File: src/rtl/mc_datapath.sv
// Multicycle MIPS-subset core: FETCH/DECODE/EXEC/MEM/WB sequencer, 32-entry register file and ALU.
// Latency: beq/j/illegal 3 cycles, R-type/addi/sw 4, lw 5, plus one cycle per memory wait cycle.
// Backpressure: holds mem_req/mem_we/mem_addr/mem_wdata steady in FETCH and MEM until mem_ready.
module mc_datapath #(
  parameter int               WIDTH      = 32,
  parameter logic [WIDTH-1:0] RESET_PC   = '0,
  parameter bit               SLT_SIGNED = 1'b1
) (
  input  logic             clk,
  input  logic             reset,
  output logic             mem_req,
  output logic             mem_we,
  output logic [WIDTH-1:0] mem_addr,
  output logic [WIDTH-1:0] mem_wdata,
  input  logic [WIDTH-1:0] mem_rdata,
  input  logic             mem_ready,
  output logic [WIDTH-1:0] pc,
  output logic             retire,
  output logic             illegal
);

  localparam logic [5:0] OP_RTYPE = 6'h00;
  localparam logic [5:0] OP_J     = 6'h02;
  localparam logic [5:0] OP_BEQ   = 6'h04;
  localparam logic [5:0] OP_ADDI  = 6'h08;
  localparam logic [5:0] OP_LW    = 6'h23;
  localparam logic [5:0] OP_SW    = 6'h2B;

  localparam logic [5:0] FN_ADD = 6'h20;
  localparam logic [5:0] FN_SUB = 6'h22;
  localparam logic [5:0] FN_AND = 6'h24;
  localparam logic [5:0] FN_OR  = 6'h25;
  localparam logic [5:0] FN_SLT = 6'h2A;

  typedef enum logic [2:0] {
    S_FETCH,
    S_DECODE,
    S_EXEC,
    S_MEM,
    S_WB
  } state_t;

  state_t           state_q, state_d;
  logic [WIDTH-1:0] pc_q, pc_d;
  logic [31:0]      ir_q, ir_d;
  logic [WIDTH-1:0] a_q, a_d;
  logic [WIDTH-1:0] b_q, b_d;
  logic [WIDTH-1:0] alu_q, alu_d;
  logic [WIDTH-1:0] mdr_q, mdr_d;

  logic [WIDTH-1:0] rf_q [32];
  logic             rf_we;
  logic [4:0]       rf_waddr;
  logic [WIDTH-1:0] rf_wdata;

  logic             mem_req_raw;
  logic             retire_raw;
  logic             illegal_raw;

  // Instruction fields, always taken from the latched IR
  logic [5:0]       opcode;
  logic [5:0]       funct;
  logic [4:0]       rs;
  logic [4:0]       rt;
  logic [4:0]       rd;
  logic [WIDTH-1:0] imm_sext;
  logic             rtype_ok;
  logic             op_legal;

  assign opcode   = ir_q[31:26];
  assign rs       = ir_q[25:21];
  assign rt       = ir_q[20:16];
  assign rd       = ir_q[15:11];
  assign funct    = ir_q[5:0];
  assign imm_sext = {{(WIDTH-16){ir_q[15]}}, ir_q[15:0]};
  assign rtype_ok = funct inside {FN_ADD, FN_SUB, FN_AND, FN_OR, FN_SLT};

  // Opcode legality; an unlisted R-type funct is treated like an unknown opcode
  always_comb begin
    op_legal = 1'b0;
    case (opcode)
      OP_RTYPE:                          op_legal = rtype_ok;
      OP_ADDI, OP_LW, OP_SW, OP_BEQ, OP_J: op_legal = 1'b1;
      default:                           op_legal = 1'b0;
    endcase
  end

  // R-type ALU on the latched operands; slt result is a zero-extended single bit
  logic [WIDTH-1:0] alu_r;
  logic             slt_r;
  always_comb begin
    if (SLT_SIGNED) begin
      slt_r = $signed(a_q) < $signed(b_q);
    end else begin
      slt_r = a_q < b_q;
    end
    alu_r = '0;
    case (funct)
      FN_ADD:  alu_r = a_q + b_q;
      FN_SUB:  alu_r = a_q - b_q;
      FN_AND:  alu_r = a_q & b_q;
      FN_OR:   alu_r = a_q | b_q;
      FN_SLT:  alu_r = {{(WIDTH-1){1'b0}}, slt_r};
      default: alu_r = '0;
    endcase
  end

  // Sequencer: next state, datapath register updates, memory port and retire decode
  always_comb begin
    state_d     = state_q;
    pc_d        = pc_q;
    ir_d        = ir_q;
    a_d         = a_q;
    b_d         = b_q;
    alu_d       = alu_q;
    mdr_d       = mdr_q;
    rf_we       = 1'b0;
    rf_waddr    = rt;
    rf_wdata    = alu_q;
    mem_req_raw = 1'b0;
    mem_we      = 1'b0;
    mem_addr    = pc_q;
    mem_wdata   = b_q;
    retire_raw  = 1'b0;
    illegal_raw = 1'b0;
    case (state_q)
      S_FETCH: begin
        mem_req_raw = 1'b1;
        if (mem_ready) begin
          ir_d    = mem_rdata[31:0];
          pc_d    = pc_q + WIDTH'(4);
          state_d = S_DECODE;
        end
      end
      S_DECODE: begin
        a_d     = rf_q[rs];
        b_d     = rf_q[rt];
        // Branch target precomputed here from the already-incremented pc
        alu_d   = pc_q + (imm_sext << 2);
        state_d = S_EXEC;
      end
      S_EXEC: begin
        state_d = S_FETCH;
        if (!op_legal) begin
          retire_raw  = 1'b1;
          illegal_raw = 1'b1;
        end else begin
          case (opcode)
            OP_RTYPE: begin
              alu_d   = alu_r;
              state_d = S_WB;
            end
            OP_ADDI: begin
              alu_d   = a_q + imm_sext;
              state_d = S_WB;
            end
            OP_LW, OP_SW: begin
              alu_d   = a_q + imm_sext;
              state_d = S_MEM;
            end
            OP_BEQ: begin
              if (a_q == b_q) begin
                pc_d = alu_q;
              end
              retire_raw = 1'b1;
            end
            OP_J: begin
              pc_d       = {pc_q[WIDTH-1:28], ir_q[25:0], 2'b00};
              retire_raw = 1'b1;
            end
            default: begin
              retire_raw = 1'b1;
            end
          endcase
        end
      end
      S_MEM: begin
        mem_req_raw = 1'b1;
        mem_addr    = alu_q;
        mem_we      = (opcode == OP_SW);
        if (mem_ready) begin
          if (opcode == OP_SW) begin
            retire_raw = 1'b1;
            state_d    = S_FETCH;
          end else begin
            mdr_d   = mem_rdata;
            state_d = S_WB;
          end
        end
      end
      S_WB: begin
        rf_we      = 1'b1;
        retire_raw = 1'b1;
        state_d    = S_FETCH;
        if (opcode == OP_RTYPE) begin
          rf_waddr = rd;
          rf_wdata = alu_q;
        end else if (opcode == OP_LW) begin
          rf_waddr = rt;
          rf_wdata = mdr_q;
        end else begin
          rf_waddr = rt;
          rf_wdata = alu_q;
        end
      end
      default: begin
        state_d = S_FETCH;
      end
    endcase
  end

  // Reset gating keeps the memory port and pulses quiet while reset is held
  assign mem_req = mem_req_raw & reset;
  assign retire  = retire_raw & reset;
  assign illegal = illegal_raw & reset;
  assign pc      = pc_q;

  // Sequencer state and datapath registers; reset aborts any access in flight
  always_ff @(posedge clk or negedge reset) begin
    if (!reset) begin
      state_q <= S_FETCH;
      pc_q    <= RESET_PC;
      ir_q    <= '0;
      a_q     <= '0;
      b_q     <= '0;
      alu_q   <= '0;
      mdr_q   <= '0;
    end else begin
      state_q <= state_d;
      pc_q    <= pc_d;
      ir_q    <= ir_d;
      a_q     <= a_d;
      b_q     <= b_d;
      alu_q   <= alu_d;
      mdr_q   <= mdr_d;
    end
  end

  // Register file write port; R0 is never written so it always reads zero
  always_ff @(posedge clk or negedge reset) begin
    if (!reset) begin
      for (int i = 0; i < 32; i++) begin
        rf_q[i] <= '0;
      end
    end else if (rf_we && (rf_waddr != 5'd0)) begin
      rf_q[rf_waddr] <= rf_wdata;
    end
  end

endmodule

File: config.mk
export PLATFORM = asap7
export DESIGN_NAME = mc_datapath
export DESIGN_NICKNAME = d
export VERILOG_FILES = /design/src/rtl/mc_datapath.sv
export SDC_FILE = /design/constraint.sdc
export NUM_CORES = 2
export LEC_CHECK = 0
export BUFFER_PORTS_ARGS = -buffer_cell BUFx2_ASAP7_75t_R
export CORE_MARGIN = 2
export CORE_UTILIZATION = 30
export CORNER = TC
export CTS_BUF_LIST = BUFx4_ASAP7_75t_R BUFx8_ASAP7_75t_R
export CTS_CLUSTER_SIZE = 25
export DETAILED_ROUTE_END_ITERATION = 16
export PLACE_DENSITY_LB_ADDON = 0.1
export SETUP_SLACK_MARGIN = 20.0
export SYNTH_ARGS = -nofsm -noshare
export SYNTH_HDL_FRONTEND = slang
export SYNTH_SLANG_ARGS = --single-unit
File: constraint.sdc
# times in ps, capacitances in fF
create_clock -name clk -period 580 [get_ports clk]
set_input_delay 174 -clock clk [delete_from_list [all_inputs] [get_ports clk]]
set_output_delay 174 -clock clk [all_outputs]
set_load 3 [all_outputs]
* After elaboration in Yosys (flattened, before gate mapping) *
Index checks and enable logic that the tools add are counted.

word-level totals
  bits of input ports = 35
  output and inout bits = 100
  register bits after elaboration = 1,219
  logic and storage cells = 144

operators by class
  $add $sub $neg = 5
  eq/ne operators = 24
  $lt $le $gt $ge = 5
  bitwise gates (word level) = 9
  mux-type cells = 41
  reduce and logical (&&, ||, !) cells = 20

operators by type and width
  kind                                            number
  bitwise mux 1024 bit                            1
  two-way mux 32 bit                              13
  binary-select mux 32 bit (select 5 bit)         2
  case mux 32 bit (2 select lines)                4
  demux 32 bit (select 5 bit)                     1
  case mux 32 bit (5 select lines)                1
  adder 32 bit                                    3
  == test 6 bit (second input constant)           7
  adder 32 x 3 -> 32 bit (second input constant)  1
  bitwise AND 32 bit                              1
  == test 32 bit                                  1
  less-than comparator 32 bit                     1
  bitwise OR 32 bit                               1
  subtractor 32 bit                               1
  >= comparator 6 bit (second input constant)     3
  inverter 5 -> 6 bit                             3
  two-way mux 3 bit                               4
  inequality test 2 bit (second input constant)   6
  case mux 3 bit (4 select lines)                 1
  two-way mux 5 bit                               2
  nonzero test 5 bit                              2
  two-way mux 1 bit                               9
  == test 3 x 2 -> 1 bit (second input constant)  2
  == test 6 x 2 -> 1 bit (second input constant)  1
  other kinds (24)                                33

* Depth between registers and ports, before layout *
  depth after elaboration = 9
  mapped depth = 15
  depth with buffers taken out = 14

* Least setup slack after synthesis *
OpenSTA, ideal clock, no wires.

  kind = register to register
  start point = register pc_q[5] (netlist: pc[5])
  end point = register pc_q[31] (netlist: pc[31])
  setup time = 27.2 ps
  clock period less this slack = 578.9 ps
  buffers on the path = 0
  arrival = 551.7 ps
  path slack = 1.1 ps
  data required time = 552.8 ps
  stages on the path, launching flop included = 12
  path through = DFFASRHQNx1 OR5x1 OR4x1 OR4x1 OR4x1 OR3x1 OR3x1 OR4x1 OR4x1 OR4x1 OA21x2 OAI22x1

between the ends
  cells in the longest elaborated chain, start to end = 3

ends and longest elaborated chain
  element                           RTL line  RTL
  from (decl)                       44        logic [WIDTH-1:0] pc_q, pc_d;
  from (signal assigned)            230       pc_q <= pc_d;
  adder 32 x 3 -> 32 bit            131       pc_d = pc_q + WIDTH'(4);
  two-way mux 32 bit                129       if (mem_ready) begin
  case mux 32 bit (2 select lines)  126       case (state_q)

Every way passes these cells. The select of a mux whose other input is x is not followed.
A chain may end at the register's enable or synchronous reset.

* Worst setup path after layout *
  start point = register ir_q[31]
  end point = output port retire

between the ends
  cells in the longest elaborated chain, start to end = 6
  elaborated cells on any way between the ends = 15
  those cells by class = 5 x eq/ne; 6 x mux; 1 x bitwise; 3 x reduce/logical

ends and longest elaborated chain
  element                                                               RTL line      RTL
  from (decl)                                                           45            logic [31:0] ir_q, ir_d;
  from (signal assigned)                                                231           ir_q <= ir_d;
  == test 6 bit (tied with other cells)                                 81, 148, 182
  OR reduction 5 bit or OR reduction 4 bit (tied branches)              -
  case mux 1 bit (2 select lines) or two-way mux 1 bit (tied branches)  81, 148
  two-way mux 1 bit                                                     144           if (!op_legal) begin
  case mux 1 bit (3 select lines) *                                     126
  bitwise AND 1 bit *                                                   214           assign retire = retire_raw & reset;
  to (decl)                                                             18            output logic retire,

Every way passes the cells marked *; elsewhere a longest branch is shown, timed or not.

==> metrics <==
Peak VDD IR=4330 µV; Sum Neg Setup Slack=-33.9 ps; first-pass iteration count of the detailed router=5; Max Cap Violations=0; grt ovf=0; Yosys warnings=1; sequential power share=20.5%; Power Total=0.0161 W; endpoint class of the critical path=output pin; xor-xnor portion of the synthesized cell area=2.59%; crit path time final=614 ps; Final Worst Setup Slack=-33.9 ps; largest net degree at the start of global routing=100; Synth async-reset ratio=100%; Adder-Cell Fraction of Synth Area=1.12%; Horiz. Die Dim=67.1 µm; vias in the first global route=80700; Crit path required time=406 ps; Clock Power Share=14.9%; Netlist cell types=42; main combinational cell family by area after synthesis=compound AO/OA/AOI/OAI gates; switching share of power=45.2%; compound-gate portion of the synthesized area=27.8%; Fin Clk Skew=8.76 ps; RSZ-0062 raised after global routing=yes; final period utilization=106%; Synth Area per Inst=0.128 µm²; combinational share of power=64.6%; flops & latches, synth=1187; r2r setup slk=33 ps; Post-Syn Area=0.00120 mm²; starting density of the core=30.1%; TritonCTS buffer count=167; clk sinks=1187; Reg-to-Reg End=alu_q[30]; WL per Instance=3.94 µm; endpoints failing setup=1; simple-gate portion of the synthesized area=23.1%; root buffer cell=BUFx8; Routability Congestion=0.595; Initial DRC Count=2531; crit path kind=reg -> out; CP startpoint kind=flip-flop; diode count=0; failing checks=max-slew violations, negative setup slack; first-pass GRT wire length=59700 µm; row count=233; pre-CTS setup slack=38.9 ps; Pwr Density=12300 mW/mm²; worst-skew pair later-pin latency=130 ps; TritonCTS clock tree=built; Top FF cell, synth=DFFASRHQNx1; H-tree levels=4; slew margin rel.=-5.45%; share of layout cells above drive strength 1=26.4%; area grow syn2layout=9.50%; run status=finished, violations left; Leakage=1010 nW; Buffers on Ports=134; DRT antenna net count=0; Syn Inst Count=9367; IO Count=135; die height=67.1 µm; Layout Nets=10400; worst r2r path cells=16; f_max=1630 MHz; CTS max path bufs=4; Slew @ Worst Pin=337 ps; Vias/cell=8.76; Worst EP arrival=440 ps; Net Sw Power=0.00728 W; Via Count=98400; r2r startpoint=ir_q[0]; Clock Pin Slew Worst Setup and Hold Paths=15 ps; Remaining DRCs=0; die footprint=0.00451 mm²; register area share after synthesis=37.6%; DPL Wire Length=28300 µm; Final Max Tran Viols=25; P_int=0.00881 W; Core ar.=0.00397 mm²; Tot GR Track Use=11.2%; worst hold path class=in -> async; crit-path max FO=4; Fin. Hold Viols=0; final WL=44200 µm
[cell families after synthesis]
| logic type | after synthesis |
|---|---|
| XOR/XNOR | 193 |
| other | 1 |
| AND/OR/NAND/NOR | 3133 |
| AO/OA/AOI/OAI | 3228 |
| buffers and inverters | 1525 |
| flip-flops | 1187 |
| adder cells (fa/ha/maj) | 100 |
[registers in the layout, indices dropped and copies added, names as in the netlist]
register,cells
rf_q,992
mdr_q,32
pc,32
a_q,32
ir_q,32
alu_q,32
state_q,3
mem_wdata,32
[layout by cell type (no fill, tap or decap), types with 7 or more instances in the layout]
| master | count |
|---|---|
| OAI22x1 | 82 |
| AOI211x1 | 7 |
| XOR2x2 | 69 |
| AND5x1 | 8 |
| OA211x2 | 1029 |
| OR4x1 | 41 |
| OAI21x1 | 36 |
| OR2x2 | 77 |
| BUFx6f | 139 |
| OA21x2 | 228 |
| BUFx4 | 57 |
| AOI21x1 | 49 |
| INVx1 | 594 |
| AND3x1 | 213 |
| INVx2 | 19 |
| DFFASRHQNx1 | 1187 |
| OA22x2 | 19 |
| AO211x2 | 7 |
| AO21x1 | 1680 |
| BUFx3 | 295 |
| INVx3 | 14 |
| AO32x1 | 11 |
| AND4x1 | 24 |
| AO22x1 | 16 |
| AOI22x1 | 12 |
| OA31x2 | 8 |
| NOR2x1 | 1173 |
| BUFx8 | 210 |
| OR5x1 | 10 |
| BUFx2 | 133 |
| TIEHIx1 | 1187 |
| AO221x1 | 26 |
| OR3x1 | 473 |
| NAND2x1 | 908 |
| AND2x2 | 198 |
| MAJx2 | 96 |
| XNOR2x2 | 124 |
| BUFx10 | 21 |
[per-layer routing]
metal | up-vias | track usage (%) | wire length (µm)
M1 | 33100 | - | -
M6 | 2 | 0 | 0
M5 | 2 | 1.81 | 1070
M3 | 6133 | 22.4 | 21000
M4 | 595 | 2.59 | 3860
M2 | 58600 | 27.7 | 18300
M7 | - | 0 | 3
[power groups by stage]
stage | Sequential (W) | Combinational [W] | Clock (W)
finish | 0.00330 | 0.0104 | 0.00240
global placement | 0.00334 | 0.0102 | 0
detailed placement | 0.00334 | 0.0102 | 0
floorplan | 0.00311 | 0.00842 | 0
global route | 0.00334 | 0.0108 | 0.00253
CTS | 0.00330 | 0.0103 | 0.00243
[cell type report]
| class | count | area, µm² |
|---|---|---|
| inverter | 608 | 27.0 |
| fill | 19100 | 2660 |
| tie | 1187 | 51.9 |
| clock inverter | 28 | 2.20 |
| sequential | 1187 | 450 |
| tap | 701 | 20.4 |
| clock buffer | 265 | 42.3 |
| timing repair buffer | 597 | 63.2 |
| multi-input combinational | 6654 | 652 |
[how the worst max path moves through the flow]
stage          startpoint      to  slack [ps]
2_1_floorplan       pc[6]  pc[31]          13
3_3_place_gp        pc[3]  pc[31]          35
3_5_place_dp        pc[3]  pc[31]          39
4_1_cts           ir_q[0]  retire         -61
5_1_grt           ir_q[0]  retire         -60
6_report         ir_q[31]  retire         -34
[cells in the mapped netlist (5+ instances only)]
| cell type | n | area (µm²) |
|---|---|---|
| AND2x2 | 198 | 17.3 |
| AND3x1 | 215 | 18.8 |
| AND4x1 | 24 | 2.45 |
| AND5x1 | 8 | 0.933 |
| AO211x2 | 7 | 1.63 |
| AO21x1 | 1680 | 147 |
| AO221x1 | 26 | 3.79 |
| AO22x1 | 17 | 2.23 |
| AO32x1 | 11 | 1.28 |
| AOI211x1 | 7 | 1.22 |
| AOI21x1 | 49 | 5.72 |
| AOI221x1 | 6 | 1.22 |
| AOI22x1 | 12 | 1.75 |
| BUFx2 | 910 | 66.3 |
| BUFx3 | 5 | 0.437 |
| DFFASRHQNx1 | 1187 | 450 |
| INVx1 | 605 | 26.5 |
| MAJx2 | 96 | 12.6 |
| NAND2x1 | 908 | 79.4 |
| NOR2x1 | 1173 | 103 |
| OA211x2 | 1029 | 120 |
| OA21x2 | 228 | 23.3 |
| OA222x2 | 6 | 1.05 |
| OA22x2 | 19 | 2.77 |
| OA31x2 | 8 | 1.75 |
| OAI21x1 | 36 | 4.20 |
| OAI22x1 | 82 | 12.0 |
| OR2x2 | 78 | 6.82 |
| OR3x1 | 473 | 41.4 |
| OR4x1 | 41 | 4.18 |
| OR5x1 | 10 | 1.17 |
| XNOR2x2 | 124 | 19.9 |
| XOR2x2 | 69 | 11.1 |
[critical path: stages (launching register included)]
cell and delay [ps]:
DFFASRHQNx1 64, AND3x1 35, AND2x2 28, AND3x1 31, NOR2x1 11, OA211x2 39
OR3x1 30, AO221x1 31, AND2x2 20, BUFx2 23
[per-stage QoR]
stage                     area, µm²  instances  util [%]  hold slack (ps)
after detailed placement       1260      10900      31.8             56.9
final                          1310      11200      33.0             47.6
after CTS                      1310      11200      33.0             22.9
after global routing           1310      11200      33.0             29.7
after global placement         1260      10900      31.8             56.6
after floorplan                1250      10600         -             55.0
[what timing repair did]
item                                    in CTS  in global routing
setup buffers                               13                 10
pin swaps                                    7                  6
hold buffers                                 0                  0
resized for setup                           13                  2
gates cloned                                 1                  0
endpoints found under the setup margin      35                 20
Note: power is estimated with default switching activity, not from simulation.
